File: src/rtl/oled_pkg.sv
// Shared definitions for OLED page writers: SSD1306/SH1106 control bytes,
// writer FSM states and the 24-bit {slave, control, payload} frame word.
package oled_pkg;

  localparam logic [7:0] OLED_CTRL_CMD   = 8'h00;
  localparam logic [7:0] OLED_CTRL_DATA  = 8'h40;
  localparam logic [7:0] OLED_CMD_PAGE   = 8'hB0;
  localparam logic [7:0] OLED_CMD_COL_HI = 8'h10;

  typedef enum logic [2:0] {
    IDLE       = 3'd0,
    CMD_PAGE   = 3'd1,
    CMD_COL_LO = 3'd2,
    CMD_COL_HI = 3'd3,
    DATA       = 3'd4,
    DONE       = 3'd5
  } oled_state_e;

  typedef logic [23:0] oled_frame_t;

  // Checkerboard inverts the pattern on cells where column and page parity differ
  function automatic logic [7:0] oled_data_byte(input logic [7:0] pattern,
                                                input logic       checker_en,
                                                input logic       col_lsb,
                                                input logic       page_lsb);
    if (checker_en && (col_lsb ^ page_lsb)) begin
      return ~pattern;
    end else begin
      return pattern;
    end
  endfunction

endpackage

File: src/rtl/oled_frame_fmt.sv
// Combinational frame formatter: maps writer state, page, column and pattern
// to the 24-bit word handed to the IIC byte writer. Idle states yield zero.
module oled_frame_fmt
  import oled_pkg::*;
#(
  parameter logic [7:0] SLAVE_ADDR = 8'h78,
  parameter int         COL_OFFSET = 0
) (
  input  oled_state_e state,
  input  logic [2:0]  page,
  input  logic [7:0]  pattern,
  input  logic        col_lsb,
  input  logic        checker_en,
  output oled_frame_t frame
);

  localparam logic [6:0] COL_OFF     = 7'(COL_OFFSET);
  localparam logic [7:0] COL_LO_BYTE = {4'h0, COL_OFF[3:0]};
  localparam logic [7:0] COL_HI_BYTE = OLED_CMD_COL_HI | {5'h00, COL_OFF[6:4]};

  // Select the frame word for the byte about to be sent
  always_comb begin
    frame = 24'h000000;
    case (state)
      CMD_PAGE:   frame = {SLAVE_ADDR, OLED_CTRL_CMD, OLED_CMD_PAGE | {5'h00, page}};
      CMD_COL_LO: frame = {SLAVE_ADDR, OLED_CTRL_CMD, COL_LO_BYTE};
      CMD_COL_HI: frame = {SLAVE_ADDR, OLED_CTRL_CMD, COL_HI_BYTE};
      DATA:       frame = {SLAVE_ADDR, OLED_CTRL_DATA,
                           oled_data_byte(pattern, checker_en, col_lsb, page[0])};
      default:    frame = 24'h000000;
    endcase
  end

endmodule

File: src/rtl/oled_fill_engine.sv
// Fills a page range of an SSD1306/SH1106 OLED with a byte pattern, one IIC
// frame per write_done. Define OLED_FILL_CHECKER_EN to add the checkerboard input.
module oled_fill_engine
  import oled_pkg::*;
#(
  parameter logic [7:0] SLAVE_ADDR = 8'h78,
  parameter int         PAGES      = 8,
  parameter int         COLS       = 128,
  parameter int         COL_OFFSET = 0
) (
  input  logic        clk_50m,
  input  logic        rst_n,
  input  logic        fill_req,
  input  logic [7:0]  fill_pattern,
  input  logic [2:0]  page_first,
  input  logic [2:0]  page_last,
`ifdef OLED_FILL_CHECKER_EN
  input  logic        fill_checker,
`endif
  input  logic        write_done,
  output logic        write_req,
  output logic [23:0] fill_data,
  output logic        busy,
  output logic        fill_finish
);

  localparam int               COL_W    = $clog2(COLS + 1);
  localparam logic [COL_W-1:0] COL_LAST = COL_W'(COLS - 1);

  oled_state_e      state_r, nxt_state_s;
  logic [2:0]       page_r, nxt_page_s, last_r, nxt_last_s;
  logic [2:0]       first_clamp_s, last_clamp_s;
  logic [COL_W-1:0] col_r, nxt_col_s;
  logic [7:0]       pattern_r, nxt_pattern_s;
  logic             checker_r, nxt_checker_s, checker_in_s;
  logic             frame_start_s;
  oled_frame_t      frame_s;
  logic             write_req_r, busy_r, finish_r;
  logic [23:0]      fill_data_r;

`ifdef OLED_FILL_CHECKER_EN
  assign checker_in_s = fill_checker;
`else
  assign checker_in_s = 1'b0;
`endif

  function automatic logic [2:0] clamp_page(input logic [2:0] p);
    if ({1'b0, p} >= 4'(PAGES)) begin
      return 3'(PAGES - 1);
    end else begin
      return p;
    end
  endfunction

  // Clamp the requested page range; an inverted range collapses to page_first
  always_comb begin
    first_clamp_s = clamp_page(page_first);
    last_clamp_s  = clamp_page(page_last);
    if (last_clamp_s < first_clamp_s) begin
      last_clamp_s = first_clamp_s;
    end else begin
      last_clamp_s = last_clamp_s;
    end
  end

  // Next-state logic: every byte state advances only on write_done
  always_comb begin
    nxt_state_s   = state_r;
    nxt_page_s    = page_r;
    nxt_last_s    = last_r;
    nxt_col_s     = col_r;
    nxt_pattern_s = pattern_r;
    nxt_checker_s = checker_r;
    case (state_r)
      IDLE: begin
        if (fill_req) begin
          nxt_state_s   = CMD_PAGE;
          nxt_page_s    = first_clamp_s;
          nxt_last_s    = last_clamp_s;
          nxt_col_s     = {COL_W{1'b0}};
          nxt_pattern_s = fill_pattern;
          nxt_checker_s = checker_in_s;
        end else begin
          nxt_state_s = IDLE;
        end
      end
      CMD_PAGE: begin
        if (write_done) nxt_state_s = CMD_COL_LO;
        else            nxt_state_s = CMD_PAGE;
      end
      CMD_COL_LO: begin
        if (write_done) nxt_state_s = CMD_COL_HI;
        else            nxt_state_s = CMD_COL_LO;
      end
      CMD_COL_HI: begin
        if (write_done) begin
          nxt_state_s = DATA;
          nxt_col_s   = {COL_W{1'b0}};
        end else begin
          nxt_state_s = CMD_COL_HI;
        end
      end
      DATA: begin
        if (!write_done) begin
          nxt_state_s = DATA;
        end else if (col_r != COL_LAST) begin
          nxt_col_s = col_r + COL_W'(1);
        end else if (page_r < last_r) begin
          nxt_state_s = CMD_PAGE;
          nxt_page_s  = page_r + 3'd1;
          nxt_col_s   = {COL_W{1'b0}};
        end else begin
          nxt_state_s = DONE;
        end
      end
      DONE:    nxt_state_s = IDLE;
      default: nxt_state_s = IDLE;
    endcase
  end

  // A new frame starts whenever the FSM lands on a fresh byte state or column
  assign frame_start_s = ((nxt_state_s != state_r) || (nxt_col_s != col_r)) &&
                         (nxt_state_s != IDLE) && (nxt_state_s != DONE);

  oled_frame_fmt #(
    .SLAVE_ADDR (SLAVE_ADDR),
    .COL_OFFSET (COL_OFFSET)
  ) u_fmt (
    .state      (nxt_state_s),
    .page       (nxt_page_s),
    .pattern    (nxt_pattern_s),
    .col_lsb    (nxt_col_s[0]),
    .checker_en (nxt_checker_s),
    .frame      (frame_s)
  );

  // State, counters and registered outputs
  always_ff @(posedge clk_50m) begin
    if (!rst_n) begin
      state_r     <= IDLE;
      page_r      <= 3'd0;
      last_r      <= 3'd0;
      col_r       <= {COL_W{1'b0}};
      pattern_r   <= 8'h00;
      checker_r   <= 1'b0;
      write_req_r <= 1'b0;
      busy_r      <= 1'b0;
      finish_r    <= 1'b0;
      fill_data_r <= 24'h000000;
    end else begin
      state_r     <= nxt_state_s;
      page_r      <= nxt_page_s;
      last_r      <= nxt_last_s;
      col_r       <= nxt_col_s;
      pattern_r   <= nxt_pattern_s;
      checker_r   <= nxt_checker_s;
      write_req_r <= frame_start_s;
      busy_r      <= (nxt_state_s != IDLE) && (nxt_state_s != DONE);
      finish_r    <= (nxt_state_s == DONE);
      fill_data_r <= frame_s;
    end
  end

  assign write_req   = write_req_r;
  assign fill_data   = fill_data_r;
  assign busy        = busy_r;
  assign fill_finish = finish_r;

endmodule

File: config.mk
export PLATFORM = asap7
export DESIGN_NAME = oled_fill_engine
export DESIGN_NICKNAME = d
export VERILOG_FILES = /design/src/rtl/oled_pkg.sv /design/src/rtl/oled_frame_fmt.sv /design/src/rtl/oled_fill_engine.sv
export SDC_FILE = /design/constraint.sdc
export NUM_CORES = 1
export LEC_CHECK = 0
export ABC_AREA = 1
export BUFFER_PORTS_ARGS = -buffer_cell BUFx2_ASAP7_75t_R
export CAP_MARGIN = 30
export CORE_MARGIN = 2.5
export CORE_UTILIZATION = 50
export CORNER = WC
export CTS_BUF_LIST = BUFx4_ASAP7_75t_R
export CTS_CLUSTER_SIZE = 10
export DETAILED_ROUTE_END_ITERATION = 7
export PLACE_DENSITY = 0.72
export RECOVER_POWER = 25
export SYNTH_ARGS = -nofsm -noshare
export SYNTH_HDL_FRONTEND = slang
export SYNTH_SLANG_ARGS = --single-unit
export TNS_END_PERCENT = 20
File: constraint.sdc
# times in ps, capacitances in fF
create_clock -name clk_50m -period 860 [get_ports clk_50m]
set_clock_uncertainty 10 [all_clocks]
set_input_delay 172 -clock clk_50m [delete_from_list [all_inputs] [get_ports clk_50m]]
set_output_delay 172 -clock clk_50m [all_outputs]
set_load 1 [all_outputs]
==> impl_metrics.prom, run 1 <==
# TYPE chip_impl_metric gauge
chip_impl_metric{name="post_synth_num_cell_types",unit=""} 34
chip_impl_metric{name="critical-path-max-stage-delay",unit="ps"} 109
chip_impl_metric{name="critical_path_peak_fanout",unit=""} 10
chip_impl_metric{name="vias_per_cell",unit=""} 5.67
chip_impl_metric{name="nets",unit=""} 343
chip_impl_metric{name="max_slew_margin",unit="%"} 24.4
chip_impl_metric{name="m4RoutedLength",unit="um"} 57
chip_impl_metric{name="final-hold-violation-count",unit=""} 0
chip_impl_metric{name="route.detailed.drc",unit=""} 0
chip_impl_metric{name="max_freq",unit="GHz"} 1.75
chip_impl_metric{name="finalWorstPathRequiredPeriod",unit="ps"} 572
chip_impl_metric{name="cts_sinks",unit=""} 39
chip_impl_metric{name="vdd_drop_max",unit="mV"} 0.774
chip_impl_info{name="status",value="finished, final reports clean"} 1
chip_impl_metric{name="fp.coreArea",unit="sq um"} 64.3
chip_impl_metric{name="drive_above_1_share",unit="%"} 28.8
chip_impl_metric{name="placement.io_buffers",unit=""} 33
chip_impl_info{name="end_kind",value="flip-flop"} 1
chip_impl_metric{name="min_path_cells",unit=""} 1
chip_impl_metric{name="grt_first_pass_wirelength",unit="um"} 996
chip_impl_metric{name="syn-cell-area",unit="sq um"} 34.1
chip_impl_metric{name="clk-insertion-delay-late",unit="ps"} 81
chip_impl_metric{name="dieHeight",unit="um"} 13.3
chip_impl_metric{name="routed_wire_length_per_instance",unit="um"} 1.59
chip_impl_metric{name="number_of_global_route_vias_before_repair",unit=""} 2019
chip_impl_metric{name="globalRouteTotalUtil",unit="%"} 4.30
chip_impl_metric{name="final_antenna_net_count",unit=""} 0
chip_impl_info{name="timing.setup.critical_path_class",value="reg -> reg"} 1
chip_impl_info{name="mostFrequentLayoutCells",value="62 x INVx1_ASAP7_75t_R, 39 x DFFHQNx1_ASAP7_75t_R, 33 x BUFx2_ASAP7_75t_R, 32 x NOR2x1_ASAP7_75t_R, 20 x AO21x1_ASAP7_75t_R"} 1
chip_impl_info{name="critical_path.reg2reg.startpoint",value="state_r[2]"} 1
chip_impl_info{name="ys.flop_type",value="DFFHQNx1_ASAP7_75t_R"} 1
chip_impl_metric{name="io_pins",unit=""} 45
chip_impl_info{name="startpoint_type",value="flip-flop"} 1
chip_impl_metric{name="synth-warning-count",unit=""} 1
chip_impl_metric{name="wl_m3",unit="um"} 233
chip_impl_metric{name="ys_seq_area_share",unit="%"} 33.3
chip_impl_metric{name="floorplan.die_area",unit="sq um"} 176
chip_impl_metric{name="cellPowerDensity",unit="nW/um^2"} 2650
chip_impl_metric{name="inserted_clock_buffers",unit=""} 5
chip_impl_info{name="highest_signal_layer_in_the_routed_design",value="M5"} 1
chip_impl_metric{name="power_leakage",unit="nW"} 430
chip_impl_info{name="hold_start",value="col_r[7]"} 1
chip_impl_info{name="kind_of_cell_adding_the_most_delay_to_the_critical_path",value="simple AND/OR/NAND/NOR gates"} 1
chip_impl_metric{name="vias",unit=""} 2179
chip_impl_metric{name="area.growth.synth_to_final",unit="%"} 9.92
chip_impl_metric{name="antennaDiodeCount",unit=""} 0
chip_impl_metric{name="postCtsSetupBuffers",unit=""} 0
chip_impl_metric{name="start_util",unit="%"} 53.1
chip_impl_metric{name="grt-ovfl-total",unit=""} 0
chip_impl_metric{name="cp.arrival",unit="ps"} 623
chip_impl_metric{name="max_cap_viol_count",unit=""} 0
chip_impl_metric{name="tightestPinTransition",unit="ps"} 242
chip_impl_metric{name="min_period_over_period",unit="%"} 66.5
chip_impl_metric{name="final_max_slew_viol_count",unit=""} 0
chip_impl_info{name="timing.critical_path.cells",value="INVx1 > NOR2x1 > AND2x2 > AOI22x1 > OAI21x1 > NOR2x1 > OAI21x1 > XNOR2x2 > NOR2x1"} 1
chip_impl_metric{name="fin_hold_ws",unit="ps"} 76.5
chip_impl_info{name="startpoint",value="state_r[2]"} 1
chip_impl_metric{name="rr_worst_depth",unit=""} 9
chip_impl_metric{name="cts-htree-levels",unit=""} 2
chip_impl_metric{name="postRouteWirelength",unit="um"} 609
chip_impl_metric{name="placement_rows",unit=""} 29
chip_impl_metric{name="largest_net_degree_at_the_start_of_global_routing",unit=""} 16
chip_impl_info{name="worstHoldPathType",value="reg -> reg"} 1
chip_impl_metric{name="synth_seq_cells",unit=""} 39
chip_impl_info{name="clockRootBuffer",value="BUFx4_ASAP7_75t_R"} 1
chip_impl_metric{name="dp_hpwl",unit="um"} 496
chip_impl_metric{name="critical_path.n_buffers_inverters",unit=""} 1
chip_impl_metric{name="hold_buffers",unit=""} 0
chip_impl_info{name="rsz0062_at_grt",value="no"} 1
chip_impl_info{name="hold_path_end",value="col_r[7]"} 1
chip_impl_metric{name="postSynthCellCount",unit=""} 299
chip_impl_metric{name="die_x",unit="um"} 13.3
chip_impl_info{name="cpMostUsedCell",value="NOR2x1_ASAP7_75t_R"} 1
chip_impl_info{name="final_common_cell",value="INVx1_ASAP7_75t_R"} 1
chip_impl_info{name="cts_tree",value="done"} 1
chip_impl_info{name="critical_path.slowest_cell",value="DFFHQNx1_ASAP7_75t_R"} 1
chip_impl_metric{name="ffs_w_async_s_r_synth",unit="%"} 0
chip_impl_metric{name="synthesis.area_per_instance",unit="sq um"} 0.114
chip_impl_metric{name="finalSetupViolCount",unit=""} 0
chip_impl_metric{name="clockBufferDepth",unit=""} 2
chip_impl_info{name="regToRegEndpoint",value="fill_data[6]"} 1
chip_impl_metric{name="dr.first_iter.drc_count",unit=""} 55
chip_impl_metric{name="timing.setup.tns",unit="ps"} 0
chip_impl_metric{name="m2_routed_wirelength_after_detailed_routing",unit="um"} 287
chip_impl_metric{name="clk_pin_slew_worst_paths",unit="ps"} 38
chip_impl_metric{name="reg2reg_slack",unit="ps"} 288
chip_impl_metric{name="dr.pass1.iters",unit=""} 3
chip_impl_metric{name="required",unit="ps"} 911
chip_impl_metric{name="routability_congestion",unit=""} 0.533
chip_impl_metric{name="cts.repair.resized",unit=""} 0
-- Yosys cell counts, drive strengths merged, types with 3 or more instances --
master  number  area, sq um
INV         65         2.89
DFFHQN      39         11.4
NOR2        34         3.09
BUF         24         1.84
AO21        21         1.85
OA21        17         1.74
AND2        16         1.46
NAND2       16         1.52
AOI21       15         1.75
OAI21       14         1.63
AND3         5        0.437
OA211        5        0.583
AOI22        3        0.437
NAND3        3        0.481
NOR3         3        0.481
OR2          3        0.262
XOR2         3        0.496
-- cells by family (layout without fill, tap and decap cells) --
logic type	count (synthesis)	in the layout	synth area share, %
AOI/OAI and AO/OA	83	83	27.1
xor gates and xnor gates	5	5	2.39
buffers and inverters	89	106	13.8
DFF	39	39	33.3
other	1	11	0.128
and+or+nand+nor	82	82	23.2
-- worst max-delay path by stage --
| stage | end | slack (ps) | cells after the start |
|---|---|---|---|
| finish | fill_data[6] | 288 | 9 |
| global placement | fill_data[6] | 226 | 12 |
| detailed placement | fill_data[6] | 217 | 12 |
| global route | fill_data[6] | 259 | 9 |
| CTS | fill_data[6] | 287 | 12 |
| floorplan | fill_data[3] | 267 | 12 |
-- cell type report --
type	instances	area, sq um
Fill cell	359	26.8
Multi-Input combinational cell	170	17.9
Sequential cell	39	11.4
Inverter	65	2.89
Timing Repair Buffer	33	2.41
Tap cell	58	1.69
Clock buffer	5	0.510
Tie cell	11	0.481
Clock inverter	3	0.233
-- flip-flops by register name (all words and copies together) (netlist names), 3 cells and up --
register	flops
fill_data	10
col_r	8
pattern_r	8
last_r	3
page_r	3
state_r	3
-- per-stage QoR --
step | util (%) | power [mW] | std cells | setup slack, ps | instance area (sq um)
floorplan | - | 0.0736 | 309 | 267 | 34.6
global placement | 57.3 | 0.0771 | 376 | 226 | 36.8
detailed placement | 57.3 | 0.0772 | 376 | 217 | 36.8
CTS | 58.4 | 0.100 | 384 | 287 | 37.6
global route | 58.3 | 0.103 | 384 | 259 | 37.5
finish | 58.3 | 0.0992 | 384 | 288 | 37.5
-- worst reg2reg max path, delay by kind of cell, from the launching register on --
family,cells,stage delay (ps)
buffers and inverters,1,42
AND/OR/NAND/NOR,4,177
flip-flops,1,109
XOR/XNOR,1,76
AO/OA/AOI/OAI,3,137
-- layer usage --
metal / vias to the layer above / global-route usage [%]
M2: 1100 / 10.7
M3: 97 / 6.79
M5: 0 / 1.66
M4: 19 / 2.05
M6: 0 / 0
M1: 963 / -
M7: - / 0
-- power by group --
| part | internal (mW) | switching [mW] | total (mW) |
|---|---|---|---|
| registers | 0.0465 | 0.00145 | 0.0481 |
| clock network | 0.00946 | 0.0145 | 0.0240 |
| logic | 0.0111 | 0.0157 | 0.0272 |
| total | 0.0671 | 0.0317 | 0.0992 |
Note: power is estimated with default switching activity, not from simulation.
==> run 2, diff against run 1 <==
==> constraint.sdc (replaced) <==
# times in ps, capacitances in fF
create_clock -name clk_50m -period 550 [get_ports clk_50m]
set_clock_uncertainty 10 [all_clocks]
set_input_delay 110 -clock clk_50m [delete_from_list [all_inputs] [get_ports clk_50m]]
set_output_delay 110 -clock clk_50m [all_outputs]
set_load 1 [all_outputs]
==> impl_metrics.prom, run 2 (synthesized netlist as in run 1, its figures left out) <==
# TYPE chip_impl_metric gauge
chip_impl_info{name="status",value="finished, final reports clean"} 1
chip_impl_metric{name="multi_input_comb_area",unit="sq um"} 18.0
chip_impl_info{name="startpoint_type",value="flip-flop"} 1
chip_impl_metric{name="rr_worst_depth",unit=""} 14
chip_impl_metric{name="timing.setup.tns",unit="ps"} 0
chip_impl_metric{name="dr.pass1.iters",unit=""} 2
chip_impl_metric{name="final_core_utilization",unit="%"} 60.2
chip_impl_metric{name="floorplan.die_area",unit="sq um"} 176
chip_impl_metric{name="finalWorstPathRequiredPeriod",unit="ps"} 516
chip_impl_info{name="rsz0062_at_grt",value="no"} 1
chip_impl_metric{name="vias_per_cell",unit=""} 5.94
chip_impl_metric{name="drive_above_1_share",unit="%"} 32.0
chip_impl_metric{name="cp.arrival",unit="ps"} 564
chip_impl_metric{name="clockBufferDepth",unit=""} 2
chip_impl_info{name="hold_start",value="page_first[1]"} 1
chip_impl_metric{name="largest_register_ff_count",unit=""} 10
chip_impl_metric{name="largest_net_degree_at_the_start_of_global_routing",unit=""} 16
chip_impl_metric{name="power_leakage",unit="nW"} 455
chip_impl_metric{name="grt_first_pass_wirelength",unit="mm"} 1.06
chip_impl_metric{name="start_util",unit="%"} 53.1
chip_impl_metric{name="route.detailed.drc",unit=""} 0
chip_impl_metric{name="tightestPinTransition",unit="ps"} 137
chip_impl_info{name="mostFrequentLayoutCells",value="62 x INVx1_ASAP7_75t_R, 47 x BUFx2_ASAP7_75t_R, 39 x DFFHQNx1_ASAP7_75t_R, 32 x NOR2x1_ASAP7_75t_R, 20 x AO21x1_ASAP7_75t_R"} 1
chip_impl_metric{name="min_path_cells",unit=""} 3
chip_impl_metric{name="cts_sinks",unit=""} 39
chip_impl_metric{name="cts-htree-levels",unit=""} 2
chip_impl_metric{name="area.growth.synth_to_final",unit="%"} 13.3
chip_impl_metric{name="number_of_global_route_vias_before_repair",unit=""} 2183
chip_impl_metric{name="max_freq",unit="GHz"} 1.94
chip_impl_info{name="timing.setup.critical_path_class",value="reg -> reg"} 1
chip_impl_metric{name="clk-insertion-delay-late",unit="ps"} 81
chip_impl_metric{name="die_x",unit="um"} 13.3
chip_impl_metric{name="postRouteWirelength",unit="um"} 649
chip_impl_metric{name="fill_cells",unit=""} 369
chip_impl_metric{name="routability_congestion",unit=""} 0.545
chip_impl_info{name="critical_path.reg2reg.startpoint",value="col_r[6]"} 1
chip_impl_info{name="hold_path_end",value="last_r[1]"} 1
chip_impl_metric{name="antennaDiodeCount",unit=""} 0
chip_impl_metric{name="layout.area.seq",unit="sq um"} 11.4
chip_impl_metric{name="routed_wire_length_per_instance",unit="um"} 1.63
chip_impl_metric{name="final_antenna_net_count",unit=""} 0
chip_impl_metric{name="fin_hold_ws",unit="ps"} 68.0
chip_impl_info{name="final_common_cell",value="INVx1_ASAP7_75t_R"} 1
chip_impl_info{name="regToRegEndpoint",value="fill_data[0]"} 1
chip_impl_info{name="cts_tree",value="done"} 1
chip_impl_metric{name="placement_rows",unit=""} 29
chip_impl_info{name="end_kind",value="flip-flop"} 1
chip_impl_metric{name="hold_buffers",unit=""} 0
chip_impl_metric{name="io_pins",unit=""} 45
chip_impl_metric{name="placement.io_buffers",unit=""} 33
chip_impl_info{name="clockRootBuffer",value="BUFx4_ASAP7_75t_R"} 1
chip_impl_metric{name="dr.first_iter.drc_count",unit=""} 48
chip_impl_metric{name="critical_path_peak_fanout",unit=""} 5
chip_impl_metric{name="inserted_clock_buffers",unit=""} 5
chip_impl_metric{name="dp_hpwl",unit="um"} 530
chip_impl_metric{name="required",unit="ps"} 598
chip_impl_metric{name="fp.coreArea",unit="sq um"} 64.3
chip_impl_metric{name="reg2reg_slack",unit="ps"} 34
chip_impl_info{name="worstHoldPathType",value="in -> reg"} 1
chip_impl_metric{name="vias",unit=""} 2370
chip_impl_metric{name="final_max_slew_viol_count",unit=""} 0
chip_impl_metric{name="final-hold-violation-count",unit=""} 0
chip_impl_metric{name="max_cap_viol_count",unit=""} 0
chip_impl_metric{name="min_period_over_period",unit="%"} 93.8
chip_impl_metric{name="vdd_drop_max",unit="mV"} 1.06
chip_impl_metric{name="cellPowerDensity",unit="nW/um^2"} 4050
chip_impl_metric{name="clk_pin_slew_worst_paths",unit="ps"} 36
chip_impl_metric{name="grt-ovfl-total",unit=""} 0
chip_impl_metric{name="dieHeight",unit="um"} 13.3
chip_impl_metric{name="max_slew_margin",unit="%"} 57.1
chip_impl_metric{name="finalSetupViolCount",unit=""} 0
chip_impl_metric{name="globalRouteTotalUtil",unit="%"} 4.59
chip_impl_metric{name="nets",unit=""} 358
-- run 2: cell types whose count changed in the layout (fill, tap and decap cells not counted) --
cell / delta
AND2x2_ASAP7_75t_R: -1
AND2x4_ASAP7_75t_R: +1
BUFx2_ASAP7_75t_R: +14
BUFx3_ASAP7_75t_R: +1
-- run 2: critical path, stage by stage (launching register included) --
cell	delay, ps
DFFHQNx1_ASAP7_75t_R	85
INVx1_ASAP7_75t_R	35
NAND2x1_ASAP7_75t_R	34
NOR3x1_ASAP7_75t_R	38
INVx2_ASAP7_75t_R	19
NOR2x1_ASAP7_75t_R	28
NOR2x1_ASAP7_75t_R	25
OAI21x1_ASAP7_75t_R	43
INVx2_ASAP7_75t_R	19
NOR2x1_ASAP7_75t_R	20
OAI21x1_ASAP7_75t_R	30
BUFx3_ASAP7_75t_R	47
NOR2x1_ASAP7_75t_R	20
OAI21x1_ASAP7_75t_R	17
AOI21x1_ASAP7_75t_R	20
-- run 2: how the worst max path moves through the flow --
stage	from	endpoint	slack [ps]	cells past startpoint
3_3_place_gp	fill_req	fill_data[2]	38	13
3_5_place_dp	col_r[4]	fill_data[2]	27	14
4_1_cts	col_r[4]	fill_data[0]	23	14
5_1_grt	col_r[6]	fill_data[0]	7	14
6_report	col_r[6]	fill_data[0]	34	14
2_1_floorplan	fill_req	fill_data[3]	19	12
-- run 2: layout make-up --
type	instances	area share, %
Multi-Input combinational cell	170	46.5
Inverter	65	7.47
Timing Repair Buffer	48	9.09
Clock inverter	3	0.603
Tie cell	11	1.24
Clock buffer	5	1.32
Sequential cell	39	29.4
Tap cell	58	4.37
-- run 2: per-layer routing --
metal | wire (um) | GRT usage (%) | part of all wire [%] | vias to the layer above
M5 | 29 | 1.59 | 4.5 | 0
M3 | 265 | 7.72 | 41 | 113
M2 | 284 | 11.1 | 44 | 1235
M1 | - | - | - | 993
M4 | 70 | 2.07 | 11 | 29
M7 | 0 | 0 | 0 | -
M6 | 0 | 0 | 0 | 0
-- run 2: where the power goes --
part           switching [mW]  internal, mW  total [mW]  leakage [nW]
Combinational          0.0256        0.0185      0.0444           340
Clock                  0.0227        0.0148      0.0375          11.8
Sequential            0.00199        0.0727      0.0748           103
-- run 2: through the flow --
stage | cells | total power [mW] | cell area (sq um) | worst slack [ps]
after detailed placement | 388 | 0.122 | 37.7 | 26.7
after CTS | 396 | 0.158 | 38.4 | 23.0
after floorplan | 309 | 0.115 | 34.6 | 19.4
after global routing | 399 | 0.163 | 38.7 | 6.65
after global placement | 388 | 0.122 | 37.7 | 38.2
final | 399 | 0.157 | 38.7 | 34.4
-- run 2: repair_timing --
item | 4_1_cts | 5_1_grt
resized for setup | 0 | 1
endpoints found under the setup margin | 0 | 5
setup buffers | 0 | 3
==> run 3, diff against run 2 <==
--- a/config.mk
+++ b/config.mk
@@ -5,8 +5,7 @@
 export SDC_FILE = /design/constraint.sdc
 export NUM_CORES = 1
 export LEC_CHECK = 0
-export ABC_AREA = 1
-export BUFFER_PORTS_ARGS = -buffer_cell BUFx2_ASAP7_75t_R
+export BUFFER_PORTS_ARGS = -buffer_cell BUFx3_ASAP7_75t_R
 export CAP_MARGIN = 30
 export CORE_MARGIN = 2.5
 export CORE_UTILIZATION = 50
@@ -14,8 +13,9 @@
 export CTS_BUF_LIST = BUFx4_ASAP7_75t_R
 export CTS_CLUSTER_SIZE = 10
 export DETAILED_ROUTE_END_ITERATION = 7
-export PLACE_DENSITY = 0.72
+export PLACE_DENSITY = 0.73
 export RECOVER_POWER = 25
+export REMOVE_ABC_BUFFERS = 1
 export SYNTH_ARGS = -nofsm -noshare
 export SYNTH_HDL_FRONTEND = slang
 export SYNTH_SLANG_ARGS = --single-unit
==> impl_metrics.prom, run 3 <==
# TYPE chip_impl_metric gauge
chip_impl_metric{name="cts_sinks",unit=""} 39
chip_impl_metric{name="rr_worst_depth",unit=""} 9
chip_impl_metric{name="final_max_slew_viol_count",unit=""} 0
chip_impl_metric{name="critical_path_peak_fanout",unit=""} 8
chip_impl_metric{name="clk-insertion-delay-late",unit="ps"} 81
chip_impl_metric{name="vias",unit=""} 2213
chip_impl_metric{name="vias_per_cell",unit=""} 6.08
chip_impl_info{name="ys.flop_type",value="DFFHQNx1_ASAP7_75t_R"} 1
chip_impl_metric{name="fin_hold_ws",unit="ps"} 77.3
chip_impl_metric{name="ffs_w_async_s_r_synth",unit="%"} 0
chip_impl_metric{name="clk_pin_slew_worst_paths",unit="ps"} 37
chip_impl_info{name="final_common_cell",value="DFFHQNx1_ASAP7_75t_R"} 1
chip_impl_metric{name="max_freq",unit="GHz"} 1.84
chip_impl_metric{name="routability_congestion",unit=""} 0.540
chip_impl_metric{name="number_of_global_route_vias_before_repair",unit=""} 2055
chip_impl_metric{name="ys_seq_area_share",unit="%"} 35.8
chip_impl_metric{name="syn-cell-area",unit="sq um"} 31.8
chip_impl_metric{name="drive_above_1_share",unit="%"} 42.9
chip_impl_metric{name="inserted_clock_buffers",unit=""} 5
chip_impl_info{name="global_route.peak_usage_layer",value="M2"} 1
chip_impl_metric{name="placement_rows",unit=""} 28
chip_impl_info{name="clockRootBuffer",value="BUFx4_ASAP7_75t_R"} 1
chip_impl_metric{name="final-hold-violation-count",unit=""} 0
chip_impl_info{name="synth.most_common_cell",value="DFFHQNx1_ASAP7_75t_R"} 1
chip_impl_metric{name="postRouteWirelength",unit="um"} 616
chip_impl_metric{name="cts-htree-levels",unit=""} 2
chip_impl_metric{name="fp.coreArea",unit="sq um"} 59.6
chip_impl_metric{name="antennaDiodeCount",unit=""} 0
chip_impl_metric{name="dr.first_iter.drc_count",unit=""} 41
chip_impl_info{name="mostFrequentLayoutCells",value="39 x DFFHQNx1_ASAP7_75t_R, 38 x BUFx2_ASAP7_75t_R, 30 x INVx1_ASAP7_75t_R, 23 x AND2x2_ASAP7_75t_R, 23 x BUFx3_ASAP7_75t_R"} 1
chip_impl_metric{name="power_leakage",unit="nW"} 473
chip_impl_metric{name="synth-warning-count",unit=""} 1
chip_impl_metric{name="synthesis.area_per_instance",unit="sq um"} 0.121
chip_impl_info{name="worstHoldPathType",value="in -> reg"} 1
chip_impl_info{name="netlist.top_cell.by_area",value="DFFHQNx1_ASAP7_75t_R"} 1
chip_impl_info{name="startpoint_type",value="flip-flop"} 1
chip_impl_info{name="kind_of_cell_adding_the_most_delay_to_the_critical_path",value="simple AND/OR/NAND/NOR gates"} 1
chip_impl_metric{name="nets",unit=""} 325
chip_impl_metric{name="die_x",unit="um"} 13.0
chip_impl_metric{name="max_cap_viol_count",unit=""} 0
chip_impl_metric{name="worstSetupPathDepth",unit=""} 9
chip_impl_metric{name="clockBufferDepth",unit=""} 2
chip_impl_metric{name="post_synth_num_cell_types",unit=""} 38
chip_impl_metric{name="cellPowerDensity",unit="nW/um^2"} 4120
chip_impl_metric{name="postLayoutCellArea",unit="sq um"} 37.0
chip_impl_metric{name="share_of_the_synthesized_area_in_the_top_cell_type",unit="%"} 35.8
chip_impl_metric{name="fill_cells",unit=""} 380
chip_impl_info{name="critical_path.slowest_cell",value="DFFHQNx1_ASAP7_75t_R"} 1
chip_impl_metric{name="placed_area",unit="sq um"} 35.7
chip_impl_metric{name="vdd_drop_max",unit="mV"} 1.27
chip_impl_info{name="cts_tree",value="done"} 1
chip_impl_metric{name="final_antenna_net_count",unit=""} 0
chip_impl_metric{name="start_util",unit="%"} 53.4
chip_impl_metric{name="placement.io_buffers",unit=""} 33
chip_impl_metric{name="routed_wire_length_per_instance",unit="um"} 1.69
chip_impl_info{name="timing.setup.critical_path_class",value="reg -> reg"} 1
chip_impl_info{name="netlist_top_cells_count",value="39 x DFFHQNx1_ASAP7_75t_R, 30 x INVx1_ASAP7_75t_R, 26 x BUFx2_ASAP7_75t_R"} 1
chip_impl_info{name="end_kind",value="flip-flop"} 1
chip_impl_metric{name="finalWorstPathRequiredPeriod",unit="ps"} 543
chip_impl_info{name="cpMostUsedCell",value="OR3x1_ASAP7_75t_R"} 1
chip_impl_metric{name="max_slew_margin",unit="%"} 67.8
chip_impl_metric{name="required",unit="ps"} 602
chip_impl_metric{name="globalRouteTotalUtil",unit="%"} 4.49
chip_impl_metric{name="grt.m3_usage",unit="%"} 8.69
chip_impl_metric{name="m2_usage",unit="%"} 9.04
chip_impl_metric{name="floorplan.die_area",unit="sq um"} 168
chip_impl_metric{name="dp_hpwl",unit="um"} 481
chip_impl_info{name="regToRegEndpoint",value="fill_data[7]"} 1
chip_impl_metric{name="area.growth.synth_to_final",unit="%"} 16.2
chip_impl_metric{name="largest_register_ff_count",unit=""} 10
chip_impl_metric{name="grt_first_pass_wirelength",unit="um"} 983
chip_impl_info{name="rsz0062_at_grt",value="yes"} 1
chip_impl_info{name="ys_top_cells_by_area",value="DFFHQNx1_ASAP7_75t_R 36%, AND2x2_ASAP7_75t_R 6.3%, BUFx2_ASAP7_75t_R 6.0%"} 1
chip_impl_info{name="status",value="finished, final reports clean"} 1
chip_impl_metric{name="critical_path.n_buffers_inverters",unit=""} 1
chip_impl_metric{name="largest_net_degree_at_the_start_of_global_routing",unit=""} 31
chip_impl_metric{name="global_route.usage.m4",unit="%"} 2.12
chip_impl_metric{name="timing.setup.tns",unit="ps"} 0
chip_impl_metric{name="dieHeight",unit="um"} 13.0
chip_impl_info{name="startpoint",value="col_r[3]"} 1
chip_impl_metric{name="min_period_over_period",unit="%"} 98.7
chip_impl_metric{name="cp.arrival",unit="ps"} 595
chip_impl_metric{name="reg2reg_slack",unit="ps"} 7
chip_impl_metric{name="critical-path-max-stage-delay",unit="ps"} 98
chip_impl_metric{name="finalSetupViolCount",unit=""} 0
chip_impl_metric{name="io_pins",unit=""} 45
chip_impl_metric{name="postSynthCellCount",unit=""} 262
chip_impl_metric{name="design_power",unit="mW"} 0.152
chip_impl_info{name="timing.critical_path.cells",value="OR4x1 > OR3x1 > OR3x1 > OA211x2 > OR3x1 > AO21x1 > BUFx6f > XNOR2x2 > AO21x1"} 1
chip_impl_metric{name="grt-ovfl-total",unit=""} 0
chip_impl_metric{name="tightestPinTransition",unit="ps"} 103
chip_impl_info{name="critical_path.reg2reg.startpoint",value="col_r[3]"} 1
chip_impl_info{name="setup.worst_path.end",value="fill_data[7]"} 1
chip_impl_metric{name="dr.pass1.iters",unit=""} 3
chip_impl_metric{name="synth_seq_cells",unit=""} 39
chip_impl_metric{name="route.detailed.drc",unit=""} 0
## run 3: changes by cell type after synthesis, sizes merged, moves of 6 or more
cell | before | now
NAND2 | 16 | 10
OAI21 | 14 | 5
AND2 | 16 | 24
INV | 65 | 30
AOI21 | 15 | 4
OR3 | 2 | 15
BUF | 24 | 34
NOR2 | 34 | 17
XNOR2 | 2 | 9
## run 3: worst min path at each step
stage                               start           end  slack (ps)  cells after the start
after floorplan                 last_r[1]     last_r[1]          76                      1
after global placement          checker_r     checker_r          80                      2
after detailed placement        last_r[1]     last_r[1]          81                      1
after CTS                 fill_pattern[7]  pattern_r[7]          78                      3
after global routing      fill_pattern[7]  pattern_r[7]          78                      3
final                               rst_n      col_r[3]          77                      2
## run 3: routing by layer
layer  vias to the layer above  wire length, um
M7                           -                0
M6                           0                0
M5                           0               42
M4                          32               64
M3                         114              278
M2                        1139              231
M1                         928                -
## run 3: through the flow
stage	instances	setup slack, ps	utilization (%)
floorplan	238	-67.2	-
global placement	349	12.8	59.8
detailed placement	349	6.83	59.8
CTS	357	6.79	61.1
global route	364	-5.53	62.0
finish	364	7.40	62.0
## run 3: layout make-up
type | instances | area (sq um) | share of cell area (%)
tap | 56 | 1.63 | 4.42
multi-input combinational | 158 | 16.5 | 44.6
timing repair buffer | 62 | 4.93 | 13.3
clock buffer | 6 | 0.612 | 1.66
sequential | 39 | 11.4 | 30.8
inverter | 30 | 1.31 | 3.55
clock inverter | 2 | 0.146 | 0.394
tie | 11 | 0.481 | 1.30
## run 3: timing repair
item                       in CTS  in global routing
setup endpoints to repair       0                  8
resized for setup               0                  1
setup buffers                   0                  7
hold buffers                    0                  0
## run 3: report_power, final
group	switching, mW	total, mW	internal (mW)
Combinational	0.0186	0.0390	0.0201
Clock	0.0223	0.0388	0.0165
Sequential	0.00196	0.0745	0.0725
Total	0.0429	0.152	0.109
## run 3: kinds of logic (layout without fill, tap and decap cells)
kind of cell | Yosys count | in the layout | synth area share, %
AOI/OAI and AO/OA | 62 | 62 | 21.3
xor gates and xnor gates | 9 | 9 | 4.72
adders and majority gates | 1 | 1 | 0.413
buffers and inverters | 64 | 100 | 12.8
DFF | 39 | 39 | 35.8
other | 1 | 11 | 0.138
and+or+nand+nor | 86 | 86 | 24.9
